[src/rtl/fetch_pkg.sv]
// ---------------------------------------------------------------------------
// fetch_pkg : shared sizes and the queue entry type for the fetch queue.
// Revision  : 1.0
// ---------------------------------------------------------------------------
`default_nettype none

package fetch_pkg;

  localparam int FQ_DEPTH = 4;
  localparam int ADDR_W   = 64;
  localparam int INSTR_W  = 32;
  localparam int PC_STEP  = 4;
  localparam int PTR_W    = $clog2(FQ_DEPTH);
  localparam int CNT_W    = PTR_W + 1;

  typedef struct packed {
    logic [ADDR_W-1:0]  pc;
    logic [INSTR_W-1:0] instr;
  } fq_entry_t;

  // Fetch addresses are always word aligned; the low two bits are dropped.
  function automatic logic [ADDR_W-1:0] align_pc(input logic [ADDR_W-1:0] addr);
    return addr & ~ADDR_W'(3);
  endfunction

endpackage

`default_nettype wire

[src/rtl/fetch_fifo.sv]
// ---------------------------------------------------------------------------
// fetch_fifo : 4-entry {pc, instr} FIFO with push/pop/clear; empty head reads 0.
// Revision   : 1.0
// ---------------------------------------------------------------------------
`default_nettype none

module fetch_fifo
  import fetch_pkg::*;
(
  input  logic             clk,
  input  logic             reset,
  input  logic             push,
  input  logic             pop,
  input  logic             clear,
  input  fq_entry_t        push_entry,
  output fq_entry_t        head,
  output logic [CNT_W-1:0] count
);

  fq_entry_t        mem_q [FQ_DEPTH];
  fq_entry_t        mem_d [FQ_DEPTH];
  logic [PTR_W-1:0] head_ptr_q, head_ptr_d;
  logic [PTR_W-1:0] tail_ptr_q, tail_ptr_d;
  logic [CNT_W-1:0] count_q, count_d;

  always_comb begin
    mem_d      = mem_q;
    head_ptr_d = head_ptr_q;
    tail_ptr_d = tail_ptr_q;
    count_d    = count_q;
    // A clear drops everything, including an entry popped in the same cycle.
    if (clear) begin
      head_ptr_d = '0;
      tail_ptr_d = '0;
      count_d    = '0;
    end else begin
      if (push) begin
        mem_d[tail_ptr_q] = push_entry;
        tail_ptr_d        = tail_ptr_q + PTR_W'(1);
      end
      if (pop) begin
        head_ptr_d = head_ptr_q + PTR_W'(1);
      end
      case ({push, pop})
        2'b10:   count_d = count_q + CNT_W'(1);
        2'b01:   count_d = count_q - CNT_W'(1);
        default: count_d = count_q;
      endcase
    end
  end

  always_ff @(posedge clk) begin
    if (reset) begin
      mem_q      <= '{default: '0};
      head_ptr_q <= '0;
      tail_ptr_q <= '0;
      count_q    <= '0;
    end else begin
      mem_q      <= mem_d;
      head_ptr_q <= head_ptr_d;
      tail_ptr_q <= tail_ptr_d;
      count_q    <= count_d;
    end
  end

  assign head  = (count_q != '0) ? mem_q[head_ptr_q] : '0;
  assign count = count_q;

endmodule

`default_nettype wire

[src/rtl/fetch_queue.sv]
// ---------------------------------------------------------------------------
// fetch_queue : fetch PC register, redirect handling and 4-entry instruction
//               queue. Define FETCH_STATS_EN to add the flush_count port.
// Revision    : 1.0
// ---------------------------------------------------------------------------
`default_nettype none

module fetch_queue
  import fetch_pkg::*;
(
  input  logic               clk,
  input  logic               reset,
  output logic [ADDR_W-1:0]  imem_addr,
  input  logic [INSTR_W-1:0] imem_instr,
  output logic               out_valid,
  output logic [INSTR_W-1:0] out_instr,
  output logic [ADDR_W-1:0]  out_pc,
  input  logic               out_ready,
  input  logic               redirect,
  input  logic [ADDR_W-1:0]  redirect_pc
`ifdef FETCH_STATS_EN
  ,
  output logic [15:0]        flush_count
`endif
);

  logic [ADDR_W-1:0] pc_q, pc_d;
  logic              push;
  logic              pop;
  fq_entry_t         push_entry;
  fq_entry_t         head;
  logic [CNT_W-1:0]  count;

  assign pop  = out_valid & out_ready;
  // A pop frees a slot in the same cycle, so a full queue can still accept.
  assign push = !redirect & ((count < CNT_W'(FQ_DEPTH)) | pop);

  assign push_entry.pc    = pc_q;
  assign push_entry.instr = imem_instr;

  always_comb begin
    pc_d = pc_q;
    if (redirect) begin
      pc_d = align_pc(redirect_pc);
    end else if (push) begin
      pc_d = pc_q + ADDR_W'(PC_STEP);
    end
  end

  always_ff @(posedge clk) begin
    if (reset) begin
      pc_q <= '0;
    end else begin
      pc_q <= pc_d;
    end
  end

  fetch_fifo u_fifo (
    .clk        (clk),
    .reset      (reset),
    .push       (push),
    .pop        (pop),
    .clear      (redirect),
    .push_entry (push_entry),
    .head       (head),
    .count      (count)
  );

  assign imem_addr = pc_q;
  assign out_valid = (count != '0);
  assign out_instr = head.instr;
  assign out_pc    = head.pc;

`ifdef FETCH_STATS_EN
  logic [15:0] flush_count_q, flush_count_d;

  always_comb begin
    flush_count_d = flush_count_q;
    if (redirect && (flush_count_q != 16'hFFFF)) begin
      flush_count_d = flush_count_q + 16'd1;
    end
  end

  always_ff @(posedge clk) begin
    if (reset) begin
      flush_count_q <= '0;
    end else begin
      flush_count_q <= flush_count_d;
    end
  end

  assign flush_count = flush_count_q;
`endif

endmodule

`default_nettype wire

[config.mk]
export PLATFORM = ihp-sg13g2
export DESIGN_NAME = fetch_queue
export DESIGN_NICKNAME = d
export VERILOG_FILES = /design/src/rtl/fetch_pkg.sv /design/src/rtl/fetch_fifo.sv /design/src/rtl/fetch_queue.sv
export SDC_FILE = /design/constraint.sdc
export NUM_CORES = 1
export LEC_CHECK = 0
export BUFFER_PORTS_ARGS = -buffer_cell sg13g2_buf_4
export CAP_MARGIN = 40
export CORE_AREA = 25 25 382 243
export CTS_CLUSTER_DIAMETER = 30
export CTS_CLUSTER_SIZE = 4
export DETAILED_ROUTE_END_ITERATION = 7
export DIE_AREA = 0 0 407 268
export MAX_ROUTING_LAYER = Metal4
export PLACE_DENSITY = 0.77
export SETUP_SLACK_MARGIN = 0.05
export SLEW_MARGIN = 30
export SYNTH_ARGS = -nofsm -noshare
export SYNTH_HDL_FRONTEND = slang
export SYNTH_SLANG_ARGS = --single-unit
[constraint.sdc]
create_clock -name clk -period 1.8 [get_ports clk]
set_input_delay 0.18 -clock clk [delete_from_list [all_inputs] [get_ports clk]]
set_output_delay 0.18 -clock clk [all_outputs]
set_load 0.005 [all_outputs]
==> flow_metrics.py, run 1 <==
metrics = {
    "final_layout": {
        "final_nets": 3534,
        "drive_gt1_share_pct": 16.1,
        "antennaDiodeCount": 0,
        "seqCellArea_um2": 21800,
        "fillers": 2857,
        "final_cell_mix": "nand2_1 (804), tiehi (445), dfrbpq_1 (442), a21oi_1 (433), buf_4 (271)",
        "multi_input_area_um2": 17100,
        "area_delta_synth_final_pct": 40.1,
        "final_common_cell": "nand2_1",
    },
    "worst_setup_path": {
        "ff2ff_setup_slack_ps": 130,
        "arrival_ps": 1900,
        "criticalPathCategory": "reg2reg",
        "crit_top_cell": "nor4_2",
        "crit_family": "simple AND/OR/NAND/NOR gates",
        "worstSetupStartpointType": "register",
        "crit_buf_inv": 2,
        "slowest_stage": "dfrbpq_1",
        "r2r-end": "imem_addr[46]$_SDFFE_PP0P_",
        "path_cells": "nand2_1, nor4_2, nand4_1, buf_4, buf_2, nor4_2, xnor2_1, a21oi_1",
        "r2r_start": "imem_addr[2]$_SDFFE_PP0P_",
        "cp-end-kind": "register",
        "critPathMaxFanout": 8,
        "cp.required_ps": 2030,
        "r2r_cells": 8,
        "slowest_delay_ps": 270,
    },
    "timing": {
        "finClkSkew_ps": 8.80,
        "setup_slack_ps": 132,
        "fin_crit_ps": 1670,
        "drv_fanout": 1,
        "relSlewSlack_pct": 82.9,
        "finalCritPeriodShare_pct": 92.7,
        "setup_viol": 0,
        "worst_pin_slew_ps": 430,
        "slew_violations": 0,
        "finalSetupTns_ps": 0,
        "rsz0062_at_grt": "no",
        "max_freq_ghz": 0.599,
        "hold_viol_final": 0,
    },
    "clocking": {
        "h-tree-depth": 5,
        "clock_path_buffers": 4,
        "clock-root-buffer": "buf_16",
        "cts_tree": "built",
        "cts_sinks": 445,
        "clk_pin_slew_ps": 20,
        "cts_made_buffers": 173,
        "clk_latency_ps": 380,
    },
    "place": {
        "preCtsSetupSlack_ps": 145,
        "io_buffers": 254,
        "place.gp.congestion": 0.600,
        "dp_hpwl_um": 76900,
    },
    "power": {
        "pwr-share-clk_pct": 55.5,
        "leakage_nw": 1690,
        "power_switching_share_pct": 17.1,
        "comb_power_share_pct": 4.6,
        "intPower_mw": 28.8,
        "power_frac_seq_pct": 39.9,
        "vdd_drop_max_mv": 19.2,
        "powerDensity_nw_per_um2": 593,
        "switchingPower_mw": 5.92,
    },
    "hold_path": {
        "holdPathEnd": "imem_addr[55]$_SDFFE_PP0P_",
        "holdCritPathClass": "in2reg",
        "min_path_cells": 3,
        "hold_start": "redirect_pc[55]",
    },
    "drt": {
        "viasPerCell": 6.07,
        "drtIter0Drc": 1707,
        "first_pass_iters": 5,
        "post_drt_wl_per_cell_um": 31.8,
        "wl_um": 110000,
        "drtAntennaViolNets": 0,
        "drc_errors": 0,
        "vias": 21101,
    },
    "global_routing": {
        "grt_max_degree": 17,
        "grt_pass1_vias": 21116,
        "antenna_found_initial": 0,
        "grt_overflow": 0,
        "grtUsageTotal_pct": 17.9,
        "grt_first_pass_wirelength_um": 166000,
    },
    "floorplanning": {
        "std_cell_rows": 57,
        "die_area_um2": 109000,
        "fp.dieW_um": 407,
        "start_util_pct": 54.4,
        "die_h_um": 268,
        "tap_cells": 0,
        "io_pins": 261,
        "core_um2": 76700,
    },
    "synth": {
        "ys.flop_type": "dfrbpq_1",
        "yosys_warnings": 1,
        "synth_cells": 2411,
        "yosysSeqAreaShare_pct": 52.2,
        "ys_types": 31,
        "syn_area_um2": 41800,
        "ys_ff_latch": 445,
        "avgSynthCellArea_um2": 17.3,
    },
    "status": {
        "violations": "max-fanout violations",
        "status": "finished, violations left",
    },
    "run": {
        "drv_cap": 0,
    },
}
-- final cells by class --
cell class | count | area share (%)
inverter | 16 | 0.149
multi-input combinational | 1670 | 29.2
clock inverter | 39 | 0.400
timing repair buffer | 679 | 13.6
tie | 449 | 5.57
clock buffer | 177 | 13.7
sequential | 445 | 37.3
-- synthesized netlist by cell type, types with 14 or more instances --
| cell | number | area, µm² |
|---|---|---|
| nor3_2 | 16 | 261 |
| buf_8 | 18 | 425 |
| buf_1 | 139 | 1010 |
| nand2_1 | 804 | 5840 |
| inv_1 | 16 | 87.1 |
| buf_4 | 15 | 218 |
| dfrbpq_1 | 445 | 21800 |
| and2_1 | 105 | 953 |
| buf_2 | 102 | 925 |
| nand3_1 | 14 | 127 |
| nand4_1 | 17 | 185 |
| xnor2_1 | 52 | 755 |
| nor2_1 | 29 | 210 |
| mux4_1 | 94 | 3580 |
| a21oi_1 | 433 | 3930 |
| o21ai_1 | 38 | 345 |
-- worst max path at each step --
stage / endpoint / from / cells past startpoint
after detailed placement: imem_addr[54]$_SDFFE_PP0P_ / imem_addr[2]$_SDFFE_PP0P_ / 8
after global routing: out_pc[63] / u_fifo.head_ptr_q[0]$_SDFFE_PP0P_ / 5
after floorplan: imem_addr[60]$_SDFFE_PP0P_ / imem_addr[9]$_SDFFE_PP0P_ / 11
after global placement: imem_addr[59]$_SDFFE_PP0P_ / imem_addr[2]$_SDFFE_PP0P_ / 8
after CTS: out_pc[52] / u_fifo.count[2]$_SDFFE_PP0P_ / 6
final: imem_addr[46]$_SDFFE_PP0P_ / imem_addr[2]$_SDFFE_PP0P_ / 8
-- logic make-up (layout without fill, tap and decap cells) --
family                    count (synthesis)  count (layout)  synth area share [%]
AOI/OAI and AO/OA                       472             472                  10.3
xor gates and xnor gates                 62              62                  2.15
buffers and inverters                   294             911                  6.81
DFF                                     445             445                  52.2
muxes                                    96              96                  8.66
other                                     2             449                0.0348
and+or+nand+nor                        1040            1040                  19.9
-- power by group through the flow --
stage,clock network [mW],registers (mW),logic (mW)
6_report,19.2,13.8,1.60
5_1_grt,19.7,13.9,1.73
4_1_cts,19.1,13.8,1.55
3_5_place_dp,0,13.9,1.41
3_3_place_gp,0,13.9,1.38
2_1_floorplan,0,13.9,0.857
-- worst min-delay path: stages --
cell	delay, ps
buf_4	60
o21ai_1	100
a21oi_1	40
-- per-stage QoR --
step / utilization (%) / power, mW / hold slack [ps] / area, µm² / cells
2_1_floorplan: - / 14.7 / 277 / 45000 / 2858
3_5_place_dp: 63.6 / 15.3 / 290 / 48800 / 3175
5_1_grt: 76.2 / 35.3 / 13.8 / 58500 / 3475
6_report: 76.2 / 34.7 / 41.5 / 58500 / 3475
3_3_place_gp: 63.6 / 15.3 / 285 / 48800 / 3175
4_1_cts: 76.2 / 34.5 / 0.341 / 58500 / 3472
-- per-layer routing --
layer / global-route usage [%] / wire (µm) / share of wire, %
Metal3: 18.2 / 43300 / 39
Metal2: 34.2 / 59500 / 54
Metal5: - / 0 / 0
Metal4: 1.14 / 7580 / 6.9
-- what timing repair did --
| action | CTS | global route |
|---|---|---|
| hold buffers | 79 | 1 |
| pin swaps | 0 | 2 |
| endpoints found under the setup margin | 88 | 28 |
| gates resized for setup | 4 | 7 |
| hold endpoints to repair | 172 | 1 |
| setup buffers | 2 | 2 |
-- state kept, by name, summed over array words and instances (netlist names) --
name	cells
imem_addr	62
u_fifo.count	3
u_fifo.head_ptr_q	2
u_fifo.mem_q	376
u_fifo.tail_ptr_q	2
No activity file was read; power rests on OpenSTA's default activity.
==> run 2, diff against run 1 <==
CORE_AREA = 25 25 444 280   (was 25 25 382 243)
DIE_AREA = 0 0 469 305   (was 0 0 407 268)
PLACE_DENSITY = unset   (was 0.77)
==> run 2 against run 1 <==
- core utilization decreased by 20 points
- sequential share of layout area decreased by 0.50 points
- die area increased by 31%
- sequential power about the same
- the run still ends with max-fanout violations unresolved
- power increased by 2.5%
- worst hold slack improved by 9.8 ps
- register-to-register slack improved by 50 ps
- cell count increased by 1.4%
- flip-flop and latch count unchanged
==> flow_metrics.py, run 2 (synthesis gave the netlist of run 1 again) <==
metrics = {
    "drt": {
        "post_drt_wl_per_cell_um": 30.8,
        "drtIter0Drc": 1292,
        "drtAntennaViolNets": 0,
        "vias": 20117,
        "first_pass_iters": 5,
        "viasPerCell": 5.71,
        "drc_errors": 0,
        "wl_um": 109000,
    },
    "timing": {
        "finalCritPeriodShare_pct": 90.8,
        "max_freq_ghz": 0.612,
        "drv_fanout": 1,
        "holdWs_ps": 51.3,
        "relSlewSlack_pct": 84.6,
        "rsz0062_at_grt": "yes",
        "fin_crit_ps": 1630,
        "setup_viol": 0,
        "finalSetupTns_ps": 0,
        "setup_slack_ps": 166,
        "finClkSkew_ps": 13.3,
        "worst_pin_slew_ps": 387,
        "hold_viol_final": 0,
        "slew_violations": 0,
    },
    "power": {
        "switchingPower_mw": 6.07,
        "vdd_drop_max_mv": 12.5,
        "comb_power_share_pct": 4.5,
        "powerDensity_nw_per_um2": 599,
        "pwr-share-clk_pct": 56.5,
        "intPower_mw": 29.4,
        "power_frac_seq_pct": 38.9,
        "power_switching_share_pct": 17.1,
        "power_mw": 35.5,
        "leakage_nw": 3430,
    },
    "worst_setup_path": {
        "cp.required_ps": 1620,
        "cp-end-kind": "output pin",
        "worstSetupStartpointType": "register",
        "criticalPathCategory": "reg2out",
        "arrival_ps": 1450,
        "r2r_cells": 8,
        "critPathMaxFanout": 8,
    },
    "status": {
        "violations": "max-fanout violations",
        "status": "finished, violations left",
    },
    "place": {
        "dp.cells": 3189,
        "preCtsSetupSlack_ps": 140,
        "place.gp.congestion": 0.602,
        "dp_hpwl_um": 81500,
        "io_buffers": 254,
    },
    "final_layout": {
        "final_nets": 3561,
        "largest_reg_flops": 376,
        "regMostFlops": "u_fifo.mem_q",
        "fillers": 5441,
        "final_cell_mix": "nand2_1 (804), tiehi (445), dfrbpq_1 (443), a21oi_1 (433), buf_4 (279)",
        "antennaDiodeCount": 0,
        "drive_gt1_share_pct": 16.9,
        "area_delta_synth_final_pct": 42.0,
        "final_common_cell": "nand2_1",
        "fin_cells": 3523,
    },
    "floorplanning": {
        "fp.dieW_um": 469,
        "die_area_um2": 143000,
        "die_h_um": 305,
        "core_um2": 106000,
        "start_util_pct": 39.4,
        "io_pins": 261,
        "std_cell_rows": 67,
        "tap_cells": 0,
    },
    "clocking": {
        "cts_made_buffers": 181,
        "clock_path_buffers": 4,
        "h-tree-depth": 5,
        "cts_sinks": 445,
        "clk_latency_ps": 390,
        "cts_tree": "built",
        "clk_pin_slew_ps": 20,
        "clock-root-buffer": "buf_16",
    },
    "global_routing": {
        "antenna_found_initial": 0,
        "grt_max_degree": 17,
        "grt_first_pass_wirelength_um": 162000,
        "grtUsageTotal_pct": 13.3,
        "grt_overflow": 0,
        "grt_pass1_vias": 20914,
    },
    "hold_path": {
        "min_path_cells": 4,
        "holdCritPathClass": "in2reg",
    },
    "run": {
        "drv_cap": 0,
    },
}
[run 2: cell count changes in the layout (fill, tap and decap cells not counted), sizes merged]
cell         before  now
dlygate4sd3      80   84
buf             776  799
inv              55   76
[run 2: area by class of cell]
class | count | area (µm²) | share of cell area [%]
flip-flops and latches | 445 | 21800 | 36.8
clock buffers | 185 | 8390 | 14.2
clock inverters | 60 | 359 | 0.606
multi-input cells | 1670 | 17100 | 28.9
repair buffers | 698 | 8280 | 14.0
inverters | 16 | 87.1 | 0.147
tie cells | 449 | 3260 | 5.50
[run 2: worst paths after layout]
kind / endpoint / slack (ps) / start
max: out_instr[21] / 170 / u_fifo.head_ptr_q[1]$_SDFFE_PP0P_
min: imem_addr[5]$_SDFFE_PP0P_ / 50 / redirect_pc[5]
max reg2reg: imem_addr[38]$_SDFFE_PP0P_ / 180 / imem_addr[9]$_SDFFE_PP0P_
min reg2reg: u_fifo.mem_q[165]$_SDFFE_PP0P_ / 290 / u_fifo.mem_q[165]$_SDFFE_PP0P_
[run 2: through the flow]
step / utilization [%] / instance area (µm²)
final: 55.9 / 59300
after global routing: 55.9 / 59300
after CTS: 55.9 / 59200
after detailed placement: 46.3 / 49100
after global placement: 46.3 / 49100
after floorplan: - / 45000
[run 2: critical path: stages (launching register included)]
cell	delay, ps
dfrbpq_2	280
buf_2	210
buf_1	210
mux4_1	200
and2_1	100
buf_4	70
[run 2: power by group through the flow]
stage / Sequential [mW] / Combinational [mW] / Clock [mW]
after floorplan: 13.9 / 0.857 / 0
after global placement: 13.9 / 1.45 / 0
after detailed placement: 13.9 / 1.47 / 0
after CTS: 13.8 / 1.60 / 20.1
after global routing: 13.8 / 1.77 / 20.7
final: 13.8 / 1.62 / 20.1
[run 2: layer usage]
metal	wire (µm)	track usage (%)	up-vias
Metal5	0	-	-
Metal4	3960	0.413	0
Metal1	-	-	10160
Metal3	46000	15.0	463
Metal2	58500	24.1	9494
[run 2: timing repair]
action,in CTS,in global routing
hold buffers,84,0
pin swaps,0,4
gates resized for setup,10,7
setup endpoints to repair,81,41
setup buffers,1,4
hold endpoints to repair,180,0
==> run 3, diff against run 2 <==
CORE_AREA = 25 25 460 290   (was 25 25 444 280)
DIE_AREA = 0 0 485 315   (was 0 0 469 305)
SYNTH_HIERARCHICAL = 1   (was unset)
==> run 3 against run 2 <==
- the run still ends with max-fanout violations unresolved
- sequential share of layout area decreased by 1.2 points
- critical path depth grew 1
- synthesized cell count down 11%
- clock-buffer cell count did not move
- register-to-register slack improved by 20 ps
- power grew 0.31%
- via count is 8.1% lower
- first-iteration DRC count shrank 23%
- synthesized area grew 8.2%
- clock skew grew 1.2 ps
- cell area up 5.3%
- critical path type unchanged
- highest routed layer unchanged
==> flow_metrics.py, run 3 <==
metrics = {
    "floorplanning": {
        "tap_cells": 0,
        "io_pins": 261,
        "start_util_pct": 39.9,
        "std_cell_rows": 69,
        "die_h_um": 315,
        "core_um2": 113000,
        "fp.dieW_um": 485,
        "die_area_um2": 153000,
    },
    "timing": {
        "setup_slack_ps": 195,
        "hold_viol_final": 0,
        "setup_viol": 0,
        "worst_pin_slew_ps": 396,
        "rsz0062_at_grt": "no",
        "relSlewSlack_pct": 84.2,
        "max_freq_ghz": 0.623,
        "holdWs_ps": 57.2,
        "drv_fanout": 1,
        "finalSetupTns_ps": 0,
        "fin_crit_ps": 1610,
        "finClkSkew_ps": 14.5,
        "slew_violations": 0,
        "finalCritPeriodShare_pct": 89.2,
    },
    "place": {
        "dp.cells": 2988,
        "post_dp_cell_area_um2": 52600,
        "preCtsSetupSlack_ps": 149,
        "io_buffers": 256,
        "place.gp.congestion": 0.655,
        "dp_hpwl_um": 80800,
    },
    "worst_setup_path": {
        "arrival_ps": 1430,
        "setup.worst_path.end": "out_instr[31]",
        "r2r_cells": 7,
        "ff2ff_setup_slack_ps": 200,
        "worstSetupStartpointType": "register",
        "r2r_start": "imem_addr[15]$_SDFFE_PP0P_",
        "criticalPathCategory": "reg2out",
        "critPathMaxFanout": 8,
        "cp.required_ps": 1620,
        "cp-end-kind": "output pin",
        "r2r-end": "imem_addr[37]$_SDFFE_PP0P_",
        "crit_start": "u_fifo/head_ptr_q[0]$_SDFFE_PP0P_",
    },
    "synth": {
        "yosysTopAreaCell": "dfrbpq_1",
        "yosys_warnings": 4,
        "yosysTopAreaCellShare_pct": 49.1,
        "yosysSeqAreaShare_pct": 49.1,
        "ys_types": 42,
        "synth_cells": 2136,
        "yosysMostFrequentCell": "nor2b_1",
        "synth_common_cells": "nor2b_1 (582), dfrbpq_1 (453), mux2_1 (390)",
        "ys_ff_latch": 453,
        "ys.flop_type": "dfrbpq_1",
        "avgSynthCellArea_um2": 21.2,
        "syn_area_um2": 45200,
        "yosys-top-cells-area": "dfrbpq_1 (49%), mux2_1 (16%), nor2b_1 (12%)",
    },
    "global_routing": {
        "grt_max_degree": 17,
        "antenna_found_initial": 0,
        "grt_first_pass_wirelength_um": 157000,
        "grtUsageTotal_pct": 12.2,
        "grt_overflow": 0,
        "grt_pass1_vias": 20566,
    },
    "clocking": {
        "cts_sinks": 453,
        "cts_made_buffers": 181,
        "cts_tree": "built",
        "clk_latency_ps": 390,
        "h-tree-depth": 5,
        "clock-root-buffer": "buf_16",
        "clk_pin_slew_ps": 20,
        "clock_path_buffers": 4,
    },
    "drt": {
        "drc_errors": 0,
        "first_pass_iters": 4,
        "viasPerCell": 5.64,
        "drtAntennaViolNets": 0,
        "vias": 18485,
        "drtIter0Drc": 1001,
        "wl_um": 105000,
        "post_drt_wl_per_cell_um": 32.0,
    },
    "final_layout": {
        "postLayoutCellArea_um2": 62400,
        "fin_cells": 3280,
        "drive_gt1_share_pct": 18.7,
        "final_nets": 3329,
        "final_core_util_pct": 55.1,
        "antennaDiodeCount": 0,
        "largest_reg_flops": 384,
        "fillers": 5700,
        "final_common_cell": "nor2b_1",
        "final_cell_mix": "nor2b_1 (574), tiehi (453), dfrbpq_1 (451), mux2_1 (390), buf_4 (285)",
        "regMostFlops": "u_fifo/mem_q",
        "area_delta_synth_final_pct": 38.1,
    },
    "power": {
        "leakage_nw": 3760,
        "vdd_drop_max_mv": 13.6,
        "powerDensity_nw_per_um2": 571,
        "power_mw": 35.6,
    },
    "run": {
        "drv_cap": 0,
    },
    "hold_path": {
        "holdCritPathClass": "in2reg",
        "min_path_cells": 3,
    },
    "status": {
        "status": "finished, violations left",
        "violations": "max-fanout violations",
    },
}
==> run 3: cell type report <==
| type | instances | area [µm²] | area share, % |
|---|---|---|---|
| multi-input combinational | 1477 | 20500 | 32.8 |
| sequential | 453 | 22200 | 35.5 |
| clock buffer | 185 | 8390 | 13.4 |
| inverter | 12 | 67.1 | 0.108 |
| clock inverter | 49 | 290 | 0.465 |
| tie | 457 | 3320 | 5.31 |
| timing repair buffer | 647 | 7690 | 12.3 |
==> run 3: worst max-delay path: stages, from the launching register on <==
cell      delay (ps)
dfrbpq_2         190
buf_1             90
buf_8            100
buf_2            190
mux4_1           300
nor2b_1           90
buf_4             80
==> run 3: power breakdown <==
| part | internal (mW) | switching (mW) | total (mW) |
|---|---|---|---|
| logic | 0.822 | 0.806 | 1.63 |
| clock network | 15.0 | 5.02 | 20.0 |
| registers | 13.9 | 0.101 | 14.0 |
| total | 29.7 | 5.93 | 35.6 |
==> run 3: worst min-delay path by stage <==
stage,slack (ps),endpoint,from
final,60,imem_addr[54]$_SDFFE_PP0P_,redirect_pc[54]
after global routing,20,imem_addr[9]$_SDFFE_PP0P_,redirect_pc[9]
after CTS,4,imem_addr[9]$_SDFFE_PP0P_,redirect_pc[9]
after detailed placement,370,imem_addr[5]$_SDFFE_PP0P_,redirect_pc[5]
after global placement,360,u_fifo/tail_ptr_q[0]$_SDFFE_PP0P_,u_fifo/tail_ptr_q[0]$_SDFFE_PP0P_
after floorplan,290,imem_addr[10]$_SDFFE_PP0P_,redirect_pc[10]
==> run 3: per-layer routing <==
layer   vias up  wire (µm)  track usage (%)
Metal5        -          0                -
Metal4        0       1910            0.300
Metal3      261      49800             15.5
Metal2     8564      53300             19.8
Metal1     9660          -                -
==> run 3: cell families (layout without fill, tap and decap cells) <==
logic type | after synthesis | count (layout) | synth area share, %
simple gates | 855 | 855 | 18.1
mux | 486 | 486 | 23.7
flops | 453 | 453 | 49.1
buf+inv | 203 | 893 | 5.60
compound gates | 99 | 99 | 2.21
xor+xnor | 37 | 37 | 1.19
other cells | 3 | 457 | 0.0482
==> run 3: repair_timing <==
action,CTS,global route
hold endpoints to repair,53,0
pin swaps,0,1
hold buffers,53,0
setup buffers,0,5
resized for setup,37,18
endpoints found under the setup margin,88,129
